**config.mk**
```make
export PLATFORM = asap7
export DESIGN_NAME = calc_seq_ctrl
export DESIGN_NICKNAME = d
export VERILOG_FILES = /design/src/rtl/calc_seq_ctrl.sv
export SDC_FILE = /design/constraint.sdc
export NUM_CORES = 1
export LEC_CHECK = 0
export ABC_AREA = 0
export BUFFER_PORTS_ARGS = -buffer_cell BUFx4_ASAP7_75t_R
export CELL_PAD_IN_SITES_DETAIL_PLACEMENT = 0
export CELL_PAD_IN_SITES_GLOBAL_PLACEMENT = 1
export CORE_MARGIN = 0.5
export CORE_UTILIZATION = 46
export CORNER = BC
export CTS_CLUSTER_SIZE = 8
export DETAILED_ROUTE_END_ITERATION = 8
export PLACE_DENSITY = 0.95
export SLEW_MARGIN = 20
export SYNTH_ARGS = -nofsm -noshare
export SYNTH_HDL_FRONTEND = slang
export SYNTH_SLANG_ARGS = --single-unit
```
**constraint.sdc**
```tcl
# times in ps, capacitances in fF
create_clock -name clk -period 370 [get_ports clk]
set_input_delay 74 -clock clk [delete_from_list [all_inputs] [get_ports clk]]
set_output_delay 74 -clock clk [all_outputs]
set_load 3 [all_outputs]
```
**src/rtl/calc_seq_ctrl.sv**
```systemverilog
// Calculator sequencer: checks a parsed command, runs the ALU, then streams the
// result to the UART TX as uppercase hex + CR LF, or "ERR\r\n" on failure.
module calc_seq_ctrl #(
  parameter int RES_W       = 32,
  parameter int N_DIGITS    = 8,
  parameter int ALU_TIMEOUT = 64
) (
  input  logic             clk,
  input  logic             rst,
  input  logic             parser_done,
  input  logic [4:0]       operator,
  input  logic [15:0]      src1,
  input  logic [15:0]      src2,
  output logic             alu_start,
  output logic [4:0]       alu_op,
  output logic [15:0]      alu_a,
  output logic [15:0]      alu_b,
  input  logic             alu_done,
  input  logic [RES_W-1:0] alu_result,
  output logic [7:0]       tx_data,
  output logic             tx_valid,
  input  logic             tx_ready,
  output logic             busy,
  output logic             err
);

  localparam int DIG_W = $clog2(N_DIGITS + 1);
  localparam int TMO_W = $clog2(ALU_TIMEOUT + 1);

  typedef enum logic [2:0] {
    S_IDLE, S_CHECK, S_RUN, S_SKIP, S_SEND, S_CR, S_LF, S_ERR
  } state_t;

  state_t           state_q, state_d;
  logic [4:0]       op_q, op_d;
  logic [15:0]      a_q, a_d, b_q, b_d;
  logic             start_q, start_d;
  logic [RES_W-1:0] shift_q, shift_d;
  logic [DIG_W-1:0] dig_q, dig_d;
  logic [TMO_W-1:0] tmo_q, tmo_d;
  logic             txv_q, txv_d;
  logic [7:0]       txd_q, txd_d;
  logic             err_q, err_d;
  logic [1:0]       eidx_q, eidx_d;

  logic             sending;
  logic [7:0]       send_byte;
  logic             accepted;
  logic             illegal;
  logic [3:0]       top_nib;

  function automatic logic [7:0] hex_ascii(input logic [3:0] n);
    return (n < 4'd10) ? (8'h30 + {4'h0, n}) : (8'h37 + {4'h0, n});
  endfunction

  assign accepted = txv_q && tx_ready;
  assign top_nib  = shift_q[RES_W-1 -: 4];
  assign illegal  = (op_q == 5'd0) || (op_q > 5'd4) || ((op_q == 5'd4) && (b_q == 16'd0));

  always_comb begin
    state_d   = state_q;
    op_d      = op_q;
    a_d       = a_q;
    b_d       = b_q;
    start_d   = 1'b0;
    shift_d   = shift_q;
    dig_d     = dig_q;
    tmo_d     = tmo_q;
    txv_d     = txv_q;
    txd_d     = txd_q;
    err_d     = 1'b0;
    eidx_d    = eidx_q;
    sending   = 1'b0;
    send_byte = 8'h00;

    case (state_q)
      S_IDLE: begin
        if (parser_done) begin
          op_d    = operator;
          a_d     = src1;
          b_d     = src2;
          state_d = S_CHECK;
        end
      end
      S_CHECK: begin
        if (illegal) begin
          state_d = S_ERR;
          err_d   = 1'b1;
          eidx_d  = 2'd0;
        end else begin
          state_d = S_RUN;
          start_d = 1'b1;
          tmo_d   = '0;
        end
      end
      S_RUN: begin
        tmo_d = tmo_q + 1'b1;
        // alu_done during the alu_start cycle itself cannot belong to this command
        if (alu_done && !start_q) begin
          shift_d = alu_result;
          dig_d   = DIG_W'(N_DIGITS);
          state_d = S_SKIP;
        end else if (tmo_q == TMO_W'(ALU_TIMEOUT - 1)) begin
          state_d = S_ERR;
          err_d   = 1'b1;
          eidx_d  = 2'd0;
        end
      end
      S_SKIP: begin
        if ((top_nib == 4'd0) && (dig_q > DIG_W'(1))) begin
          shift_d = {shift_q[RES_W-5:0], 4'h0};
          dig_d   = dig_q - 1'b1;
        end else begin
          state_d = S_SEND;
        end
      end
      S_SEND: begin
        sending   = 1'b1;
        send_byte = hex_ascii(top_nib);
        if (accepted) begin
          shift_d = {shift_q[RES_W-5:0], 4'h0};
          dig_d   = dig_q - 1'b1;
          if (dig_q == DIG_W'(1)) state_d = S_CR;
        end
      end
      S_CR: begin
        sending   = 1'b1;
        send_byte = 8'h0D;
        if (accepted) state_d = S_LF;
      end
      S_LF: begin
        sending   = 1'b1;
        send_byte = 8'h0A;
        if (accepted) state_d = S_IDLE;
      end
      S_ERR: begin
        sending   = 1'b1;
        send_byte = (eidx_q == 2'd0) ? 8'h45 : 8'h52;
        if (accepted) begin
          eidx_d = eidx_q + 1'b1;
          if (eidx_q == 2'd2) state_d = S_CR;
        end
      end
      default: state_d = S_IDLE;
    endcase

    // Registered valid: present a byte, hold it until taken, then leave one idle cycle.
    if (sending) begin
      if (!txv_q) begin
        txv_d = 1'b1;
        txd_d = send_byte;
      end else if (tx_ready) begin
        txv_d = 1'b0;
      end
    end
  end

  always_ff @(posedge clk) begin
    if (rst) begin
      state_q <= S_IDLE;
      op_q    <= '0;
      a_q     <= '0;
      b_q     <= '0;
      start_q <= 1'b0;
      shift_q <= '0;
      dig_q   <= '0;
      tmo_q   <= '0;
      txv_q   <= 1'b0;
      txd_q   <= '0;
      err_q   <= 1'b0;
      eidx_q  <= '0;
    end else begin
      state_q <= state_d;
      op_q    <= op_d;
      a_q     <= a_d;
      b_q     <= b_d;
      start_q <= start_d;
      shift_q <= shift_d;
      dig_q   <= dig_d;
      tmo_q   <= tmo_d;
      txv_q   <= txv_d;
      txd_q   <= txd_d;
      err_q   <= err_d;
      eidx_q  <= eidx_d;
    end
  end

  assign alu_start = start_q;
  assign alu_op    = op_q;
  assign alu_a     = a_q;
  assign alu_b     = b_q;
  assign tx_data   = txd_q;
  assign tx_valid  = txv_q;
  assign err       = err_q;
  assign busy      = (state_q != S_IDLE);

endmodule

```
==> flow_summary.json, run 1 <==
{
  "outcome": "complete, no violations",
  "cts_setup_buffers": 0,
  "r2r_slack_ps": 83,
  "io_pins": 123,
  "place_inst": 716,
  "viasPerCell": 7.11,
  "synth_ff_type": "DFFHQNx1",
  "nets": 711,
  "gr-usage-m3_pct": 18.8,
  "r2r_start": "state_q[0]",
  "r2r_end": "shift_q[5]",
  "yosys-top-cells-area": "DFFHQNx1, OA211x2, AO21x1",
  "hold_path_class": "reg -> reg",
  "holdPathEnd": "tx_data[6]",
  "grt.busiest_layer": "M2",
  "tightest_slew_ps": 187,
  "htree_levels": 3,
  "cts.sinks": 95,
  "syn_nets": 611,
  "die_h_um": 13.2,
  "grt_overflow": 0,
  "hold_buffers": 0,
  "async_reset_ff_share_pct": 0,
  "clock_path_buffers": 2,
  "worstPathCellList": "AND3x1, BUFx3, INVx1, BUFx4",
  "clock_latency_ps": 49,
  "fin_area_um2": 82.6,
  "hold_depth": 1,
  "max_stage_delay_ps": 76,
  "start_util_pct": 46.5,
  "r2r_cells": 7,
  "post-place-ws_ps": 93.0,
  "io_buffers": 121,
  "hold_slack_ps": 41.1,
  "critPathRequiredTime_ps": 296,
  "area_growth_pct": 20.3,
  "setup_viol": 0,
  "drive_gt1_share_pct": 42.4,
  "netlist_area_um2": 68.6,
  "wl_m4_um": 180,
  "slowest_stage": "DFFHQNx1",
  "cts_tree": "done",
  "p_leak_nw": 50.7,
  "m4_usage_pct": 5.76,
  "hold_start": "tx_data[6]",
  "grt_pass1_vias": 5021,
  "first_pass_iters": 3,
  "diodes": 0,
  "m2_length_um": 530,
  "yosysSeqAreaShare_pct": 40.4,
  "routed_wirelength_um": 1390,
  "dieArea_um2": 175,
  "cp.arrival_ps": 236,
  "grt_max_degree": 61,
  "root_buffer": "BUFx4",
  "fin_crit_ps": 310,
  "grt_pass1_wl_um": 2320,
  "cts_resized": 0,
  "worstSetupPathType": "reg -> out",
  "finClkSkew_ps": 3.24,
  "die_w_um": 13.2,
  "cp_max_fo": 38,
  "route.m3.wl_um": 643,
  "start_kind": "flip-flop",
  "drt_iter0_drc": 164,
  "vias": 5202,
  "placed_area_um2": 80.8,
  "drv_slew": 0,
  "numCtsBuffers": 9,
  "ir_drop_mv": 5.16,
  "powerDensity_nw_per_um2": 23100,
  "rows": 45,
  "synth.distinct_cells": 39,
  "core_um2": 148,
  "grt.total_usage_pct": 10.1,
  "finalHoldViolCount": 0,
  "grtUsagem2_pct": 22.6,
  "fmax_mhz": 3220,
  "syn-mean-instance-area_um2": 0.128,
  "cap_violations": 0,
  "synth_area_leader_cell": "DFFHQNx1",
  "crit_path_end_kind": "primary output",
  "synth_cells": 537,
  "dp_hpwl_um": 985,
  "yosys.area.top_type_share_pct": 40.4,
  "final_cell_count_no_fill": 732,
  "avgRoutedWirePerCell_um": 1.89,
  "max-slew-margin-rel_pct": 41.7,
  "tns_ps": 0,
  "setup_ws_ps": 59.9,
  "fin_crit_sh_pct": 83.8,
  "crit_family": "flip-flops",
  "drc_errors": 0,
  "ys_seq_elements": 95,
  "rsz0062_at_grt": "false",
  "ant_nets": 0,
  "clk_pin_slew_ps": 21,
  "path_buf_inv": 3,
  "globalplace.congestion": 0.553,
  "yosys_warnings": 1
}
flip-flops by register name, summed over array words and instances, names as in the netlist:
signal and cells:
shift_q 32, alu_op 5, tx_valid 1, tx_data 7, dig_q 4, alu_a 16
eidx_q 2, state_q 3, tmo_q 7, alu_b 16, err 1, alu_start 1
cell usage in the layout (no fill, tap or decap), types with 2 or more instances in the layout:
| master | netlist | routed |
|---|---|---|
| BUFx4 | 0 | 130 |
| DFFHQNx1 | 95 | 95 |
| AO21x1 | 76 | 76 |
| OA211x2 | 74 | 74 |
| INVx1 | 67 | 67 |
| NOR2x1 | 38 | 38 |
| NAND2x1 | 37 | 37 |
| OA21x2 | 18 | 18 |
| AND2x2 | 14 | 14 |
| OR2x2 | 13 | 13 |
| AND3x1 | 10 | 10 |
| AND4x1 | 7 | 7 |
| OR3x1 | 7 | 7 |
| AOI211x1 | 6 | 6 |
| OAI21x1 | 5 | 5 |
| BUFx4f | 3 | 5 |
| AOI21x1 | 4 | 4 |
| BUFx3 | 2 | 4 |
| OR4x1 | 3 | 3 |
| AO221x1 | 3 | 3 |
| OA31x2 | 3 | 3 |
| XNOR2x2 | 2 | 2 |
| AND5x1 | 2 | 2 |
| AO32x1 | 2 | 2 |
| BUFx6f | 2 | 2 |
metal layers:
metal	share of wire, %	up-vias
M1	-	2053
M2	38	2756
M3	46	337
M4	13	56
M5	2.2	0
M6	0	0
M7	0	-
synth_stat cells, types with 3 or more instances:
cell and n:
AND2x2 14, AND3x1 10, AND4x1 7, AO21x1 76, AO221x1 3, AOI211x1 6, AOI21x1 4, BUFx2 29
BUFx4f 3, DFFHQNx1 95, INVx1 67, NAND2x1 37, NOR2x1 38, OA211x2 74, OA21x2 18, OA31x2 3
OAI21x1 5, OR2x2 13, OR3x1 7, OR4x1 3
cell type report:
type	count	area, um2
Inverter	67	2.93
Clock buffer	15	1.74
Sequential cell	95	27.7
Fill cell	747	65.0
Tap cell	90	2.62
Multi-Input combinational cell	336	34.5
Timing Repair Buffer	127	13.0
Tie cell	1	0.0437
Clock inverter	1	0.0729
where the power goes:
part	total, W	leakage (nW)	internal, W	switching, W
clock network	0.000239	1.40	0.000110	0.000129
registers	0.000654	15.5	0.000576	0.0000788
logic	0.00101	33.9	0.000510	0.000504
logic make-up after synthesis:
family	share of synthesized area (%)
buffers and inverters	9.30
and+or+nand+nor	18.4
other	0.0637
DFF	40.4
AOI/OAI and AO/OA	30.9
xor gates and xnor gates	0.956
metrics by stage:
stage          util [%]  total power, W
6_report           56.0         0.00191
5_1_grt            56.0         0.00197
4_1_cts            56.0         0.00191
3_5_place_dp       54.7         0.00168
3_3_place_gp       54.7         0.00167
2_1_floorplan         -         0.00153
worst max-delay path by stage:
stage	from	end	slack [ps]	depth (start not counted)
finish	state_q[2]	busy	60	4
detailed placement	state_q[0]	shift_q[11]	93	7
CTS	state_q[2]	busy	61	4
floorplan	alu_done	shift_q[16]	152	7
global route	state_q[2]	busy	50	4
global placement	state_q[0]	shift_q[11]	99	7
(Power assumes the default switching activity.)
==> run 2: changes to the inputs <==
--- a/config.mk
+++ b/config.mk
@@ -10,11 +10,11 @@
 export CELL_PAD_IN_SITES_DETAIL_PLACEMENT = 0
 export CELL_PAD_IN_SITES_GLOBAL_PLACEMENT = 1
 export CORE_MARGIN = 0.5
-export CORE_UTILIZATION = 46
+export CORE_UTILIZATION = 43
 export CORNER = BC
 export CTS_CLUSTER_SIZE = 8
 export DETAILED_ROUTE_END_ITERATION = 8
-export PLACE_DENSITY = 0.95
+export PLACE_DENSITY = 0.92
 export SLEW_MARGIN = 20
 export SYNTH_ARGS = -nofsm -noshare
 export SYNTH_HDL_FRONTEND = slang
==> constraint.sdc (replaced) <==
# times in ps, capacitances in fF
create_clock -name clk -period 310 [get_ports clk]
set_input_delay 62 -clock clk [delete_from_list [all_inputs] [get_ports clk]]
set_output_delay 62 -clock clk [all_outputs]
set_load 3 [all_outputs]
==> flow_summary.json, run 2 (same netlist as run 1, synthesis figures left out) <==
{
  "outcome": "complete, no violations",
  "root_buffer": "BUFx4",
  "hold_buffers": 0,
  "drt_iter0_drc": 151,
  "fin_util_pct": 53.0,
  "worstSetupPathType": "reg -> out",
  "ant_nets": 0,
  "cp.arrival_ps": 220,
  "dieArea_um2": 186,
  "dp_hpwl_um": 987,
  "final_cell_mix": "BUFx4, DFFHQNx1, AO21x1, OA211x2, INVx1",
  "drive_gt1_share_pct": 42.3,
  "startpoint": "state_q[2]",
  "clock_latency_ps": 48,
  "p_leak_nw": 51.2,
  "largest_register_ffs": 32,
  "finClkSkew_ps": 3.69,
  "htree_levels": 3,
  "numCtsBuffers": 9,
  "regMostFlops": "shift_q",
  "cts.sinks": 95,
  "hold_slack_ps": 37.1,
  "grt_pass1_vias": 4953,
  "tns_ps": 0,
  "max_stage_delay_ps": 75,
  "start_kind": "flip-flop",
  "critPathRequiredTime_ps": 248,
  "clk_pin_slew_ps": 20,
  "routed_wirelength_um": 1380,
  "grt_max_degree": 50,
  "avgRoutedWirePerCell_um": 1.88,
  "powerDensity_nw_per_um2": 27600,
  "fillerInstances": 842,
  "rsz0062_at_grt": "false",
  "drc_errors": 0,
  "setup_viol": 0,
  "r2r_slack_ps": 51,
  "grt_overflow": 0,
  "nets": 714,
  "viasPerCell": 6.93,
  "io_buffers": 121,
  "slowest_stage": "DFFHQNx1",
  "crit_end": "busy",
  "tightest_slew_ps": 87.2,
  "globalplace.congestion": 0.565,
  "core_um2": 156,
  "area_growth_pct": 20.7,
  "rows": 46,
  "crit_path_end_kind": "primary output",
  "diodes": 0,
  "cts_tree": "done",
  "layout_commonest_cell": "BUFx4",
  "hold_path_class": "in -> reg",
  "vias": 5078,
  "finalHoldViolCount": 0,
  "fin_crit_ps": 282,
  "die_h_um": 13.6,
  "ir_drop_mv": 7.38,
  "multi_input_area_um2": 34.5,
  "drv_slew": 0,
  "grt_pass1_wl_um": 2230,
  "fmax_mhz": 3540,
  "io_pins": 123,
  "r2r_end": "dig_q[3]",
  "regArea_um2": 27.7,
  "cts_resized": 0,
  "fin_crit_sh_pct": 91.0,
  "r2r_cells": 6,
  "grt.total_usage_pct": 9.35,
  "first_pass_iters": 4,
  "clock_path_buffers": 2,
  "cts_setup_buffers": 0,
  "max-slew-margin-rel_pct": 72.8,
  "die_w_um": 13.6,
  "r2r_start": "state_q[2]",
  "cap_violations": 0,
  "power_w": 0.00228,
  "worstPathCellList": "AND3x1, BUFx6f, INVx1, BUFx4",
  "start_util_pct": 43.9,
  "cp_max_fo": 38
}
## run 2: changes by cell type in the layout (fill, tap and decap cells not counted)
cell    before  now
BUFx12       1    3
BUFx3        4    5
BUFx4f       5    0
BUFx6f       2    4
INVx3        1    0
## run 2: how the worst min path moves through the flow
stage	start	slack [ps]	end	cells past startpoint
6_report	operator[0]	37	alu_op[0]	2
5_1_grt	src2[3]	33	alu_b[3]	2
4_1_cts	operator[0]	36	alu_op[0]	2
3_5_place_dp	tx_data[4]	41	tx_data[4]	1
3_3_place_gp	tx_data[4]	41	tx_data[4]	1
2_1_floorplan	tx_data[6]	39	tx_data[6]	1
## run 2: layout make-up
class | instances | share of cell area [%]
Tap cell | 92 | 3.24
Clock buffer | 12 | 1.95
Sequential cell | 95 | 33.4
Multi-Input combinational cell | 336 | 41.7
Tie cell | 1 | 0.0528
Inverter | 67 | 3.54
Timing Repair Buffer | 130 | 16.1
## run 2: power breakdown
group	total, W	internal [W]	switching, W	leakage [nW]
combinational	0.00122	0.000622	0.000602	34.3
sequential	0.000783	0.000688	0.0000947	15.5
clock	0.000277	0.000135	0.000142	1.37
total	0.00228	0.00144	0.000839	51.2
## run 2: metrics by stage
step / area (um2) / std cells / worst slack, ps
6_report: 82.9 / 733 / 27.9
5_1_grt: 82.9 / 733 / 19.1
4_1_cts: 82.9 / 733 / 30.0
3_5_place_dp: 81.2 / 721 / 52.0
3_3_place_gp: 81.2 / 721 / 57.7
2_1_floorplan: 68.6 / 537 / 99.2
## run 2: routing by layer
metal	global-route usage [%]	routed length (um)	vias up
M3	17.8	642	296
M1	-	-	2055
M6	0	0	0
M2	20.5	529	2666
M4	5.21	171	61
M5	2.24	36	0
M7	0	0	-
## run 2: worst max-delay path, delay by kind of cell, from the launching register on
kind	cells	cell delay (ps)
buf+inv	3	54
flops	1	75
simple gates	1	34
==> run 3: changes to the inputs <==
==> constraint.sdc (replaced) <==
# times in ps, capacitances in fF
create_clock -name clk -period 310 [get_ports clk]
set_input_delay 46.5 -clock clk [delete_from_list [all_inputs] [get_ports clk]]
set_output_delay 46.5 -clock clk [all_outputs]
set_load 3 [all_outputs]
==> flow_summary.json, run 3 (same netlist as run 1, synthesis figures left out) <==
{
  "start_util_pct": 43.9,
  "fmax_mhz": 3560,
  "grt_pass1_vias": 4999,
  "fin_crit_ps": 281,
  "max-slew-margin-rel_pct": 46.3,
  "hold_buffers": 0,
  "first_pass_iters": 4,
  "viasPerCell": 6.98,
  "fin_util_pct": 53.1,
  "die_w_um": 13.6,
  "start_kind": "flip-flop",
  "cap_violations": 0,
  "drc_errors": 0,
  "diodes": 0,
  "tns_ps": 0,
  "crit_path_end_kind": "primary output",
  "clock_path_buffers": 2,
  "outcome": "complete, no violations",
  "rsz0062_at_grt": "false",
  "rows": 46,
  "critPathRequiredTime_ps": 264,
  "io_pins": 123,
  "clock_latency_ps": 49,
  "cts_resized": 0,
  "io_buffers": 121,
  "wl_m4_um": 178,
  "max_stage_delay_ps": 62,
  "slowest_stage": "AND3x1",
  "htree_levels": 3,
  "cts_setup_buffers": 0,
  "core_um2": 156,
  "tightest_slew_ps": 172,
  "layout_commonest_cell": "BUFx4",
  "worstPathCellList": "BUFx3, AND3x1, INVx1, BUFx4",
  "cp.arrival_ps": 235,
  "powerDensity_nw_per_um2": 27800,
  "fillerInstances": 849,
  "largest_register_ffs": 32,
  "final_cell_mix": "BUFx4, DFFHQNx1, AO21x1, OA211x2, INVx1",
  "grt_overflow": 0,
  "regMostFlops": "shift_q",
  "drive_gt1_share_pct": 42.5,
  "clk_pin_slew_ps": 21,
  "root_buffer": "BUFx4",
  "ir_drop_mv": 7.64,
  "cts_tree": "done",
  "drt_iter0_drc": 150,
  "vias": 5137,
  "p_leak_nw": 51.1,
  "grt_max_degree": 78,
  "cp_max_fo": 20,
  "dieArea_um2": 186,
  "numCtsBuffers": 9,
  "area_growth_pct": 20.9,
  "worstSetupPathType": "reg -> out",
  "finalHoldViolCount": 0,
  "cts.sinks": 95,
  "die_h_um": 13.6,
  "globalplace.congestion": 0.555,
  "m2_length_um": 530,
  "routed_wirelength_um": 1410,
  "ant_nets": 0,
  "setup_ws_ps": 28.7,
  "grt_pass1_wl_um": 2260,
  "post-place-ws_ps": 53.4,
  "setup_viol": 0,
  "drv_slew": 0,
  "hold_path_class": "in -> reg",
  "dp_hpwl_um": 1010,
  "avgRoutedWirePerCell_um": 1.91,
  "grt.total_usage_pct": 9.47,
  "nets": 713,
  "fin_crit_sh_pct": 90.7,
  "finClkSkew_ps": 3.59,
  "route.m3.wl_um": 661
}
==> run 3: changes by cell type in the layout (fill, tap and decap cells not counted) <==
cell,previous run,this run
BUFx6f,4,2
INVx3,0,1
BUFx3,5,6
BUFx4f,0,1
BUFx2,0,2
==> run 3: metal layers <==
| layer | part of all wire (%) | up-vias | track usage, % |
|---|---|---|---|
| M6 | 0 | 0 | 0 |
| M5 | 2.6 | 0 | 1.83 |
| M3 | 47 | 317 | 18.3 |
| M4 | 13 | 61 | 5.02 |
| M1 | - | 2058 | - |
| M2 | 38 | 2701 | 21.2 |
| M7 | 0 | - | 0 |
==> run 3: path summary, 6_finish.rpt <==
check                   from          to  slack, ps  depth (start not counted)
setup / recovery  state_q[1]        busy         29                          4
hold / removal       src1[2]    alu_a[2]         21                          2
setup reg to reg  state_q[2]  shift_q[6]         53                          6
hold reg to reg   tx_data[6]  tx_data[6]         40                          1
==> run 3: worst max-delay path, delay by kind of cell (launching register included) <==
family                 cells  cell delay [ps]
buffers and inverters      3               65
DFF                        1               55
and+or+nand+nor            1               62
==> run 3: power breakdown <==
group	leakage (nW)	internal, W	total, W	switching, W
clock network	1.59	0.000152	0.000305	0.000153
logic	34.1	0.000618	0.00122	0.000606
registers	15.5	0.000687	0.000779	0.0000920
total	51.1	0.00146	0.00231	0.000850
==> run 3: cell type report <==
| cell class | instances | area [um2] | area share, % |
|---|---|---|---|
| multi-input combinational | 336 | 34.5 | 41.6 |
| sequential | 95 | 27.7 | 33.4 |
| timing repair buffer | 129 | 13.2 | 15.9 |
| inverter | 67 | 2.93 | 3.53 |
| tap | 92 | 2.68 | 3.23 |
| clock buffer | 15 | 1.88 | 2.27 |
| clock inverter | 1 | 0.0729 | 0.0878 |
| tie | 1 | 0.0437 | 0.0527 |
==> run 3: stage by stage <==
stage          instance area [um2]  total power (W)  std cells  hold slack, ps
6_report                      83.0          0.00231        736            21.3
3_3_place_gp                  81.0          0.00200        720            40.4
2_1_floorplan                 68.6          0.00182        537            39.0
3_5_place_dp                  81.0          0.00202        720            40.2
5_1_grt                       83.0          0.00238        736            16.9
4_1_cts                       83.0          0.00231        736            19.4
